$ cat src/rtl/voq_sched_if.sv
// Scheduler bundle between the VOQ buffers, the output queues and the crossbar.
// The master drives queue status; the slave (scheduler) drives read, write and mux controls.
interface voq_sched_if #(
    parameter int unsigned PORT_NUB = 4
);
    localparam int unsigned WIDTH_SEL = $clog2(PORT_NUB);

    logic                          sched_en;
    logic [PORT_NUB*PORT_NUB-1:0]  voq_empty;
    logic [PORT_NUB-1:0]           out_full;
    logic [PORT_NUB-1:0]           rd_en;
    logic [PORT_NUB*WIDTH_SEL-1:0] rd_sel;
    logic [PORT_NUB-1:0]           wr_en;
    logic [PORT_NUB*WIDTH_SEL-1:0] mux_sel;

    modport master (
        output sched_en, voq_empty, out_full,
        input  rd_en, rd_sel, wr_en, mux_sel
    );

    modport slave (
        input  sched_en, voq_empty, out_full,
        output rd_en, rd_sel, wr_en, mux_sel
    );
endinterface

$ cat src/rtl/voq_sched.sv
// Single-iteration round-robin grant/accept matcher for an N-port VOQ switch.
// Reads issue one edge after the match; crossbar writes follow one edge later.
module voq_sched #(
    parameter int unsigned PORT_NUB = 4
) (
    input logic        clk,
    input logic        rst_n,
    voq_sched_if.slave bus
);
    localparam int unsigned N         = PORT_NUB;
    localparam int unsigned WIDTH_SEL = $clog2(PORT_NUB);

    logic [N-1:0][WIDTH_SEL-1:0] g_ptr_q, g_ptr_d;
    logic [N-1:0][WIDTH_SEL-1:0] a_ptr_q, a_ptr_d;
    logic [N-1:0]                rd_en_q, rd_en_d;
    logic [N-1:0][WIDTH_SEL-1:0] rd_sel_q, rd_sel_d;
    logic [N-1:0]                wr_en_q, wr_en_d;
    logic [N-1:0][WIDTH_SEL-1:0] mux_sel_q, mux_sel_d;

    logic [N-1:0][N-1:0]         req;    // [input][output]
    logic [N-1:0][N-1:0]         gnt;    // [output][input]
    logic [N-1:0][N-1:0]         acc;    // [input][output]
    logic                        g_found, a_found;
    logic [WIDTH_SEL-1:0]        g_idx, a_idx;

    // A VOQ read in the previous cycle still shows its stale empty flag, so mask it.
    always_comb begin
        req = '0;
        for (int i = 0; i < N; i++) begin
            for (int j = 0; j < N; j++) begin
                req[i][j] = !bus.voq_empty[i*N+j] && !bus.out_full[j] && bus.sched_en &&
                            !(rd_en_q[i] && (rd_sel_q[i] == WIDTH_SEL'(j)));
            end
        end
    end

    always_comb begin
        gnt     = '0;
        g_found = 1'b0;
        g_idx   = '0;
        for (int j = 0; j < N; j++) begin
            g_found = 1'b0;
            for (int k = 0; k < N; k++) begin
                g_idx = g_ptr_q[j] + WIDTH_SEL'(k);
                if (!g_found && req[g_idx][j]) begin
                    gnt[j][g_idx] = 1'b1;
                    g_found       = 1'b1;
                end
            end
        end
    end

    always_comb begin
        acc     = '0;
        a_found = 1'b0;
        a_idx   = '0;
        for (int i = 0; i < N; i++) begin
            a_found = 1'b0;
            for (int k = 0; k < N; k++) begin
                a_idx = a_ptr_q[i] + WIDTH_SEL'(k);
                if (!a_found && gnt[a_idx][i]) begin
                    acc[i][a_idx] = 1'b1;
                    a_found       = 1'b1;
                end
            end
        end
    end

    always_comb begin
        g_ptr_d   = g_ptr_q;
        a_ptr_d   = a_ptr_q;
        rd_en_d   = '0;
        rd_sel_d  = rd_sel_q;
        wr_en_d   = '0;
        mux_sel_d = mux_sel_q;
        for (int i = 0; i < N; i++) begin
            for (int j = 0; j < N; j++) begin
                if (acc[i][j]) begin
                    rd_en_d[i]  = 1'b1;
                    rd_sel_d[i] = WIDTH_SEL'(j);
                    a_ptr_d[i]  = WIDTH_SEL'(j + 1);
                    g_ptr_d[j]  = WIDTH_SEL'(i + 1);
                end
            end
        end
        // The write stage is derived from last cycle's reads, independent of sched_en.
        for (int i = 0; i < N; i++) begin
            if (rd_en_q[i]) begin
                wr_en_d[rd_sel_q[i]]   = 1'b1;
                mux_sel_d[rd_sel_q[i]] = WIDTH_SEL'(i);
            end
        end
    end

    always_ff @(posedge clk or negedge rst_n) begin
        if (!rst_n) begin
            g_ptr_q   <= '0;
            a_ptr_q   <= '0;
            rd_en_q   <= '0;
            rd_sel_q  <= '0;
            wr_en_q   <= '0;
            mux_sel_q <= '0;
        end else begin
            g_ptr_q   <= g_ptr_d;
            a_ptr_q   <= a_ptr_d;
            rd_en_q   <= rd_en_d;
            rd_sel_q  <= rd_sel_d;
            wr_en_q   <= wr_en_d;
            mux_sel_q <= mux_sel_d;
        end
    end

    assign bus.rd_en   = rd_en_q;
    assign bus.rd_sel  = rd_sel_q;
    assign bus.wr_en   = wr_en_q;
    assign bus.mux_sel = mux_sel_q;
endmodule

$ cat src/flat_wrapper.sv
// flat-port wrapper written by rule: the top's interface ports become plain ports
module voq_sched_flat 
#(
    parameter int unsigned PORT_NUB = 4
)
  (clk, rst_n, bus_sched_en, bus_voq_empty, bus_out_full, bus_rd_en, bus_rd_sel, bus_wr_en, bus_mux_sel);
  voq_sched_if #(.PORT_NUB(PORT_NUB)) bus_i ();
  input logic clk;
  input logic rst_n;
  input wire logic [$bits(bus_i.sched_en)-1:0] bus_sched_en;
  input wire logic [$bits(bus_i.voq_empty)-1:0] bus_voq_empty;
  input wire logic [$bits(bus_i.out_full)-1:0] bus_out_full;
  output wire logic [$bits(bus_i.rd_en)-1:0] bus_rd_en;
  output wire logic [$bits(bus_i.rd_sel)-1:0] bus_rd_sel;
  output wire logic [$bits(bus_i.wr_en)-1:0] bus_wr_en;
  output wire logic [$bits(bus_i.mux_sel)-1:0] bus_mux_sel;
  assign bus_i.sched_en = bus_sched_en;
  assign bus_i.voq_empty = bus_voq_empty;
  assign bus_i.out_full = bus_out_full;
  assign bus_rd_en = bus_i.rd_en;
  assign bus_rd_sel = bus_i.rd_sel;
  assign bus_wr_en = bus_i.wr_en;
  assign bus_mux_sel = bus_i.mux_sel;
  voq_sched #(.PORT_NUB(PORT_NUB)) u_core (.clk(clk), .rst_n(rst_n), .bus(bus_i));
endmodule
$ cat config.mk
export PLATFORM = asap7
export DESIGN_NAME = voq_sched_flat
export DESIGN_NICKNAME = d
export VERILOG_FILES = /design/src/rtl/voq_sched_if.sv /design/src/rtl/voq_sched.sv /design/src/flat_wrapper.sv
export SDC_FILE = /design/constraint.sdc
export NUM_CORES = 1
export LEC_CHECK = 0
export BUFFER_PORTS_ARGS = -buffer_cell BUFx4_ASAP7_75t_R
export CORE_MARGIN = 1
export CORE_UTILIZATION = 40
export CORNER = TC
export DETAILED_ROUTE_END_ITERATION = 6
export HOLD_SLACK_MARGIN = 8.0
export PLACE_DENSITY = 0.66
export SKIP_LAST_GASP = 1
export SLEW_MARGIN = 40
export SYNTH_ARGS = -nofsm -noshare
export SYNTH_HDL_FRONTEND = slang
export SYNTH_SLANG_ARGS = --single-unit
$ cat constraint.sdc
# times in ps, capacitances in fF
create_clock -name clk -period 405 [get_ports clk]
set_input_delay 60.75 -clock clk [delete_from_list [all_inputs] [get_ports clk]]
set_output_delay 60.75 -clock clk [all_outputs]
set_load 2 [all_outputs]
Word level (Yosys, flattened, before mapping)
Cells that the tools add are included.

word-level totals
  word-level logic and storage cells = 629
  bits in registers = 40
  output and inout port bits = 24
  input bits = 23

operators by class
  $lt $le $gt $ge = 72
  reductions and logical operators = 196
  add/subtract/negate cells = 24
  muxes and demuxes = 271
  bitwise logic cells = 36
  eq/ne operators = 12

operator list
  operator                                                                             count
  4-bit binary-select mux with 2-bit select                                            32
  4-bit 2-to-1 mux                                                                     44
  1-bit logical AND                                                                    124
  2-bit 2-to-1 mux                                                                     59
  4-bit OR                                                                             29
  2-bit by 3-bit less-than comparator with 1-bit output, second input constant         36
  1-bit 2-to-1 mux                                                                     84
  1-bit demux with 2-bit select                                                        36
  2-bit by 1-bit greater-or-equal comparator with 1-bit output, second input constant  36
  1-bit zero test                                                                      60
  2-bit adder, second input constant                                                   16
  8-bit 2-to-1 mux                                                                     4
  4-bit nonzero test                                                                   8
  3-bit 2-to-1 mux                                                                     8
  2-bit by 1-bit adder with 2-bit output, second input constant                        8
  2-bit demux with 2-bit select                                                        4
  2-bit equality test, second input constant                                           8
  4-bit bitwise AND                                                                    2
  8-bit bitwise AND                                                                    1
  2-bit by 1-bit equality test with 1-bit output, second input constant                4
  2-bit zero test                                                                      4
  4-bit inverter                                                                       2
  8-bit inverter                                                                       1
  8-bit OR                                                                             1

Depth between registers and ports, before layout
Gate-level depths: netlist of run 1.

  depth after elaboration = 32
  gate-level depth with buffers = 10
  mapped depth without buffers = 8

Worst setup path before layout of run 1
No wires, ideal clock.

  path type = flip-flop to flip-flop
  from = register u_core.rd_sel_q (netlist bit u_core.bus.rd_sel[0])
  to = register u_core.g_ptr_q[5] (netlist bit)
  cell stages (with the launch flop) = 11
  path buffers = 2
  arrival = 334.3 ps
  period minus slack after synthesis = 353.3 ps
  library setup time = 19.0 ps
  slack = 51.7 ps
  data required time = 386.0 ps
  path through = DFFASRHQNx1 > NOR3x1 > OR4x1 > BUFx3 > NAND2x1 > AO21x1 > AO21x1 > BUFx2 > AO221x1 > AND2x2 > AO211x2

on the way
  word-level cells in the longest chain between the ends = 31
  elaborated cells between the ends (all ways) = 212
  those cells by class = 3 x eq/ne; 123 x mux; 24 x bitwise; 62 x reduce/logical

RTL lines
  item                                                                          line              text
  start, declared                                                               voq_sched.sv:16   logic [N-1:0][WIDTH_SEL-1:0] rd_sel_q, rd_sel_d;
  start signal, assigned                                                        voq_sched.sv:107  rd_sel_q <= rd_sel_d;
  2-bit by 1-bit equality test with 1-bit output, or another cell as far along  voq_sched.sv:32   !(rd_en_q[i] && (rd_sel_q[i] == WIDTH_SEL'(j)));
  1-bit logical AND                                                             voq_sched.sv:32
  1-bit zero test                                                               voq_sched.sv:32
  1-bit logical AND                                                             voq_sched.sv:31   req[i][j] = !bus.voq_empty[i*N+j] && !bus.out_full[j] && bus.sched_en &&
  4-bit binary-select mux with 2-bit select                                     voq_sched.sv:45   if (!g_found && req[g_idx][j]) begin
  2-bit 2-to-1 mux (not written as such), or another cell as far along          voq_sched.sv:45
  1-bit 2-to-1 mux                                                              voq_sched.sv:45
  1-bit zero test                                                               voq_sched.sv:45
  (+13 left out)                                                                n/a
  1-bit 2-to-1 mux                                                              voq_sched.sv:61   if (!a_found && gnt[a_idx][i]) begin
  1-bit zero test                                                               voq_sched.sv:61
  1-bit logical AND                                                             voq_sched.sv:61
  1-bit 2-to-1 mux                                                              voq_sched.sv:61
  1-bit zero test                                                               voq_sched.sv:61
  1-bit logical AND                                                             voq_sched.sv:61
  4-bit 2-to-1 mux                                                              voq_sched.sv:61
  2-bit 2-to-1 mux (3 in a row)                                                 voq_sched.sv:78   if (acc[i][j]) begin
  end signal, assigned                                                          voq_sched.sv:104  g_ptr_q <= g_ptr_d;
  end, declared                                                                 voq_sched.sv:13   logic [N-1:0][WIDTH_SEL-1:0] g_ptr_q, g_ptr_d;

Parallel ways exist; a longest one is shown, timed or not. The select of a mux whose other input is x is not followed.
A chain may end at the register's enable or synchronous reset.

Worst setup path after layout of run 1
Ends and elaborated chain as after synthesis.

==> flow_metrics.tcl, run 1 <==
set metrics [dict create \
    yosysWarnings 1 \
    final_core_util 0.481 \
    period_share 0.965 \
    vias 4322 \
    coreArea_sq_um 124 \
    ys.flop_type "DFFASRHQNx1" \
    total_power_uw 788 \
    n_antenna_cell 0 \
    hold_viol 0 \
    critPathMaxStageDelay_ps 89 \
    track_usage 0.0828 \
    clockBufferDepth 2 \
    cts_tree "built" \
    drc_errors 0 \
    yosys.area_share.simple 0.215 \
    ys_async_sr_fraction 1.00 \
    drive_gt1_frac 0.299 \
    setup_tns_ps 0 \
    synthAdderAreaFrac 0 \
    max_slew_margin 0.653 \
    area_growth_pct 17.1 \
    worst_pin_slew_ps 111 \
    critPathKind "flip-flop to flip-flop" \
    dp_worst_setup_slack_ps 20.5 \
    grt_pass1_vias 3672 \
    die_height_um 13.3 \
    clkTransAtPathRegs_ps 25 \
    port-buffer-count 46 \
    post_drt_wl_per_cell_um 2.13 \
    worstSetupStartpoint "u_core.bus.rd_sel[0]" \
    routabilityCongestion 0.584 \
    ir_drop_mv 5.18 \
    wl_m3_um 580 \
    placed_cell_area_sq_um 58.9 \
    critPathSlowestCell "DFFASRHQNx1" \
    vias_per_cell 7.66 \
    crit_buf_inv 0 \
    fin_worst_skew_ps 2.96 \
    power_density_nw_per_um2 13200 \
    post-cts-setup-buffers 0 \
    drt-total-wl_um 1200 \
    initial_core_util 0.411 \
    yosys_register_bits 40 \
    synthXorXnorAreaFrac 0 \
    timing.final.crit_period_ps 391 \
    overflow 0 \
    crit_path_max_fanout 8 \
    firstDrtPassIters 2 \
    synth_area_sq_um 51.1 \
    final.setup.worst_slack_ps 14.3 \
    dp_cells 556 \
    root_buffer "BUFx4" \
    maxCapViolCount 0 \
    finalSetupViolCount 0 \
    worst_setup_path_start_kind "flip-flop" \
    synth-compound-area-share 0.393 \
    dpl.hpwl_um 939 \
    synth_comb_area_leader "compound AO/OA/AOI/OAI gates" \
    postSynthAreaPerCell_sq_um 0.128 \
    fin_area_sq_um 59.8 \
    synth_cell_types 41 \
    antenna_left 0 \
    grt_first_pass_wirelength_um 1890 \
    p_leak_nw 42.2 \
    rows 41 \
    rsz0062_at_grt "no" \
    syn_inst 400 \
    seq_area_frac_synth 0.297 \
    cts-buffers-inserted 5 \
    final_cell_mix "INVx1 (64), BUFx4 (51), DFFASRHQNx1 (40), TIEHIx1 (40), AO21x1 (28)" \
    nFillCells 673 \
    r2r-start "u_core.bus.rd_sel[0]" \
    cts_hold_buf 0 \
    worstPathArrival_ps 433 \
    grt_max_degree 41 \
    crit_chain "NOR3x1 -> OR4x1 -> NAND2x1 -> AO21x1 -> AO21x1 -> AO221x1 -> AND2x2 -> AO211x2" \
    die_w_um 13.3 \
    wl_m2_um 460 \
    clk_latency_ps 59 \
    drtIter0Drc 130 \
    critPathRequiredTime_ps 448 \
    die_area_sq_um 177 \
    fmax_mhz 2560 \
    cts.sinks 40 \
    hold_slack_ps 14.2 \
    route.m4.wl_um 135 \
    finish.net_count 504 \
    drv_slew 0 \
    status "completed" \
    hp-class "input pin to asynchronous set/reset pin" \
    layout_commonest_cell "INVx1" \
    endpoint_kind "flip-flop" \
    io_pins 47 \
    path_common_cell "AO21x1" \
    cts_resized 0 \
    cp_top_family "simple AND/OR/NAND/NOR gates" \
    final_cells 564 \
    h-tree-depth 2 \
]
==> cell families after synthesis <==
group	after synthesis
buffers and inverters	89
AOI/OAI and AO/OA	153
other	1
and+or+nand+nor	117
DFF	40
==> flip-flops by register name, indices dropped and copies added, names as in the netlist <==
name,flops
u_core.a_ptr_q,8
u_core.bus.mux_sel,8
u_core.bus.rd_en,4
u_core.bus.rd_sel,8
u_core.bus.wr_en,4
u_core.g_ptr_q,8
==> synthesized netlist by cell type (2+ instances only) <==
cell,instances,area share
AOI221x1,9,0.036
OR4x1,5,0.010
AOI22x1,8,0.023
INVx2,5,0.0057
OR3x1,17,0.029
AO221x2,2,0.0063
AO31x2,2,0.0091
AND3x1,13,0.022
AND2x2,21,0.036
NAND2x1,26,0.045
AOI211x1,5,0.017
DFFASRHQNx1,40,0.30
OA211x2,8,0.018
OR3x2,5,0.010
AND4x1,8,0.016
BUFx2,9,0.013
BUFx3,6,0.010
AO32x1,13,0.030
INVx3,2,0.0029
NOR3x1,3,0.0094
AO21x1,28,0.048
AOI21x1,9,0.021
AO221x1,18,0.051
AO22x1,12,0.031
INVx1,64,0.055
OR2x2,7,0.012
NOR2x1,8,0.014
OA21x2,15,0.030
OA31x2,3,0.013
AO211x2,4,0.018
BUFx6f,2,0.0057
AO22x2,4,0.011
OAI21x1,11,0.025
==> final timing paths <==
kind	to	slack, ps	cells after the start
setup reg to reg	u_core.g_ptr_q[5]	14	8
hold / removal	u_core.a_ptr_q[1]	14	1
min in group clk	u_core.bus.rd_sel[2]	72	1
setup / recovery	u_core.g_ptr_q[5]	14	8
hold reg to reg	u_core.bus.rd_sel[2]	72	1
max in group asynchronous	u_core.bus.mux_sel[4]	356	1
==> worst register-to-register path: cells and delay by family, from the launching register on <==
kind / cells / stage delay, ps
AND/OR/NAND/NOR: 4 / 150
AO/OA/AOI/OAI: 4 / 137
flip-flops: 1 / 89
==> power breakdown <==
part	internal, mW	switching [mW]
registers	0.199	0.0924
logic	0.209	0.210
clock network	0.0349	0.0433
total	0.443	0.345
==> layout make-up <==
type / count / area [sq um] / share of cell area
clock buffer: 6 / 0.714 / 0.0119
clock inverter: 2 / 0.160 / 0.00268
inverter: 72 / 3.32 / 0.0556
multi-input combinational: 270 / 31.1 / 0.520
sequential: 40 / 15.2 / 0.254
tap: 82 / 2.39 / 0.0400
tie: 40 / 1.75 / 0.0293
timing repair buffer: 52 / 5.22 / 0.0873
==> metal layers <==
layer	share of wire	GRT usage	vias up
M5	0.022	0.0237	0
M1	-	-	1585
M3	0.48	0.161	313
M4	0.11	0.0201	26
M2	0.38	0.202	2398
M7	0	0	-
M6	0	0	0
No activity file was read; power rests on OpenSTA's default activity.
==> run 2, diff against run 1 <==
Settings changed: BUFFER_PORTS_ARGS -buffer_cell BUFx4_ASAP7_75t_R to unset, DONT_BUFFER_PORTS set to 1, MAX_ROUTING_LAYER set to M5, PLACE_DENSITY 0.66 to 0.63, RECOVER_POWER set to 100.
==> flow_metrics.tcl, run 2 (same netlist as run 1, synthesis figures left out) <==
set metrics [dict create \
    worstPathArrival_ps 437 \
    worst_setup_path_start_kind "flip-flop" \
    routabilityCongestion 0.670 \
    grt_max_degree 41 \
    multiInputGateArea_sq_um 31.0 \
    total_power_uw 724 \
    cts.sinks 40 \
    vias_per_cell 7.64 \
    post-cts-setup-buffers 0 \
    final.setup.worst_slack_ps 11.6 \
    timing.final.crit_period_ps 393 \
    rsz0062_at_grt "no" \
    initial_core_util 0.411 \
    setup_tns_ps 0 \
    clockBufferDepth 2 \
    cts_hold_buf 1 \
    clkTransAtPathRegs_ps 27 \
    final_cell_mix "INVx1 (69), DFFASRHQNx1 (40), TIEHIx1 (40), AO21x1 (28), NAND2x1 (26)" \
    grt_first_pass_wirelength_um 1850 \
    io_pins 47 \
    clk_latency_ps 59 \
    die_height_um 13.3 \
    track_usage 0.107 \
    root_buffer "BUFx4" \
    grt_pass1_vias 3517 \
    period_share 0.971 \
    critPathRequiredTime_ps 448 \
    grtUsagem3 0.156 \
    drc_errors 0 \
    ir_drop_mv 5.14 \
    power_density_nw_per_um2 13100 \
    vias 3998 \
    cts_tree "built" \
    port-buffer-count 0 \
    dp_worst_setup_slack_ps 20.8 \
    fin_worst_skew_ps 4.36 \
    post_drt_wl_per_cell_um 2.30 \
    register_area_sq_um 15.2 \
    swShare 0.462 \
    use_m2 0.205 \
    h-tree-depth 2 \
    die_w_um 13.3 \
    drtIter0Drc 146 \
    overflow 0 \
    finish.net_count 463 \
    status "completed" \
    antenna_left 0 \
    endpoint_kind "flip-flop" \
    comb_power_share 0.496 \
    crit_path_max_fanout 8 \
    fmax_mhz 2540 \
    area_growth_pct 8.25 \
    drv_slew 0 \
    p_switching_uw 334 \
    p_leak_nw 36.5 \
    drt-total-wl_um 1200 \
    n_antenna_cell 0 \
    hp-class "input pin to asynchronous set/reset pin" \
    m4_usage 0.0230 \
    layout_commonest_cell "INVx1" \
    firstDrtPassIters 4 \
    critPathKind "flip-flop to flip-flop" \
    dpl.hpwl_um 951 \
    hold_viol 0 \
    p_clk_frac 0.106 \
    cts_resized 0 \
    coreArea_sq_um 124 \
    dp_cells 511 \
    rows 41 \
    nFillCells 682 \
    max_slew_margin 0.719 \
    busiest_layer "M2" \
    drive_gt1_frac 0.215 \
    final_cells 523 \
    cts-buffers-inserted 5 \
    power.share.sequential 0.399 \
    finalSetupViolCount 0 \
    die_area_sq_um 177 \
    maxCapViolCount 0 \
    p_int_uw 389 \
    worst_pin_slew_ps 89.8 \
]
run 2: changes by cell type in the layout (fill, tap and decap cells not counted), moves of 3 or more:
cell	delta
BUFx4	-46
BUFx2	+8
INVx1	+5
INVx2	-5
BUFx3	-3
run 2: power by group through the flow:
stage          sequential [mW]  clock, mW  combinational (mW)
2_1_floorplan            0.256          0               0.356
3_3_place_gp             0.292          0               0.355
3_5_place_dp             0.293          0               0.356
4_1_cts                  0.290     0.0778               0.360
5_1_grt                  0.295     0.0814               0.378
6_report                 0.288     0.0764               0.359
run 2: metrics by stage:
step                utilization  hold slack [ps]  cell area (sq um)
floorplan                     -             39.6               52.8
global placement          0.437             40.8               54.3
detailed placement        0.437             40.7               54.3
CTS                       0.444             34.5               55.2
global route              0.445             12.3               55.3
finish                    0.445             13.1               55.3
run 2: path summary, 6_finish.rpt:
| kind | start | depth (start not counted) | endpoint | slack [ps] |
|---|---|---|---|---|
| max in group asynchronous | rst_n | 3 | u_core.bus.rd_sel[7] | 312 |
| worst max-delay path | u_core.bus.rd_sel[4] | 8 | u_core.g_ptr_q[6] | 12 |
| min in group clk | bus_sched_en | 4 | u_core.bus.rd_sel[0] | 65 |
| worst min-delay path | rst_n | 2 | u_core.a_ptr_q[5] | 13 |
| worst max register to register | u_core.bus.rd_sel[4] | 8 | u_core.g_ptr_q[6] | 12 |
| worst min register to register | u_core.bus.rd_sel[2] | 1 | u_core.bus.rd_sel[2] | 70 |
run 2: final cells by class:
cell class	instances	share of cell area
tap	82	0.0432
clock inverter	2	0.00316
tie	40	0.0316
multi-input combinational	270	0.561
sequential	40	0.274
timing repair buffer	11	0.0153
clock buffer	6	0.0124
inverter	72	0.0588
run 2: routing by layer:
| metal | share of wire | up-vias | wire, um |
|---|---|---|---|
| M1 | - | 1503 | - |
| M2 | 0.40 | 2235 | 481 |
| M3 | 0.47 | 241 | 560 |
| M4 | 0.11 | 19 | 138 |
| M5 | 0.019 | 0 | 23 |
| M6 | 0 | 0 | 0 |
| M7 | 0 | - | 0 |
run 2: worst max-delay path, cell delays in order (launching register included):
cell	delay [ps]
DFFASRHQNx1	75
INVx1	31
OR3x1	61
AO32x1	41
AO221x1	52
AO21x1	32
OA211x2	43
NOR2x1	12
OA31x2	29
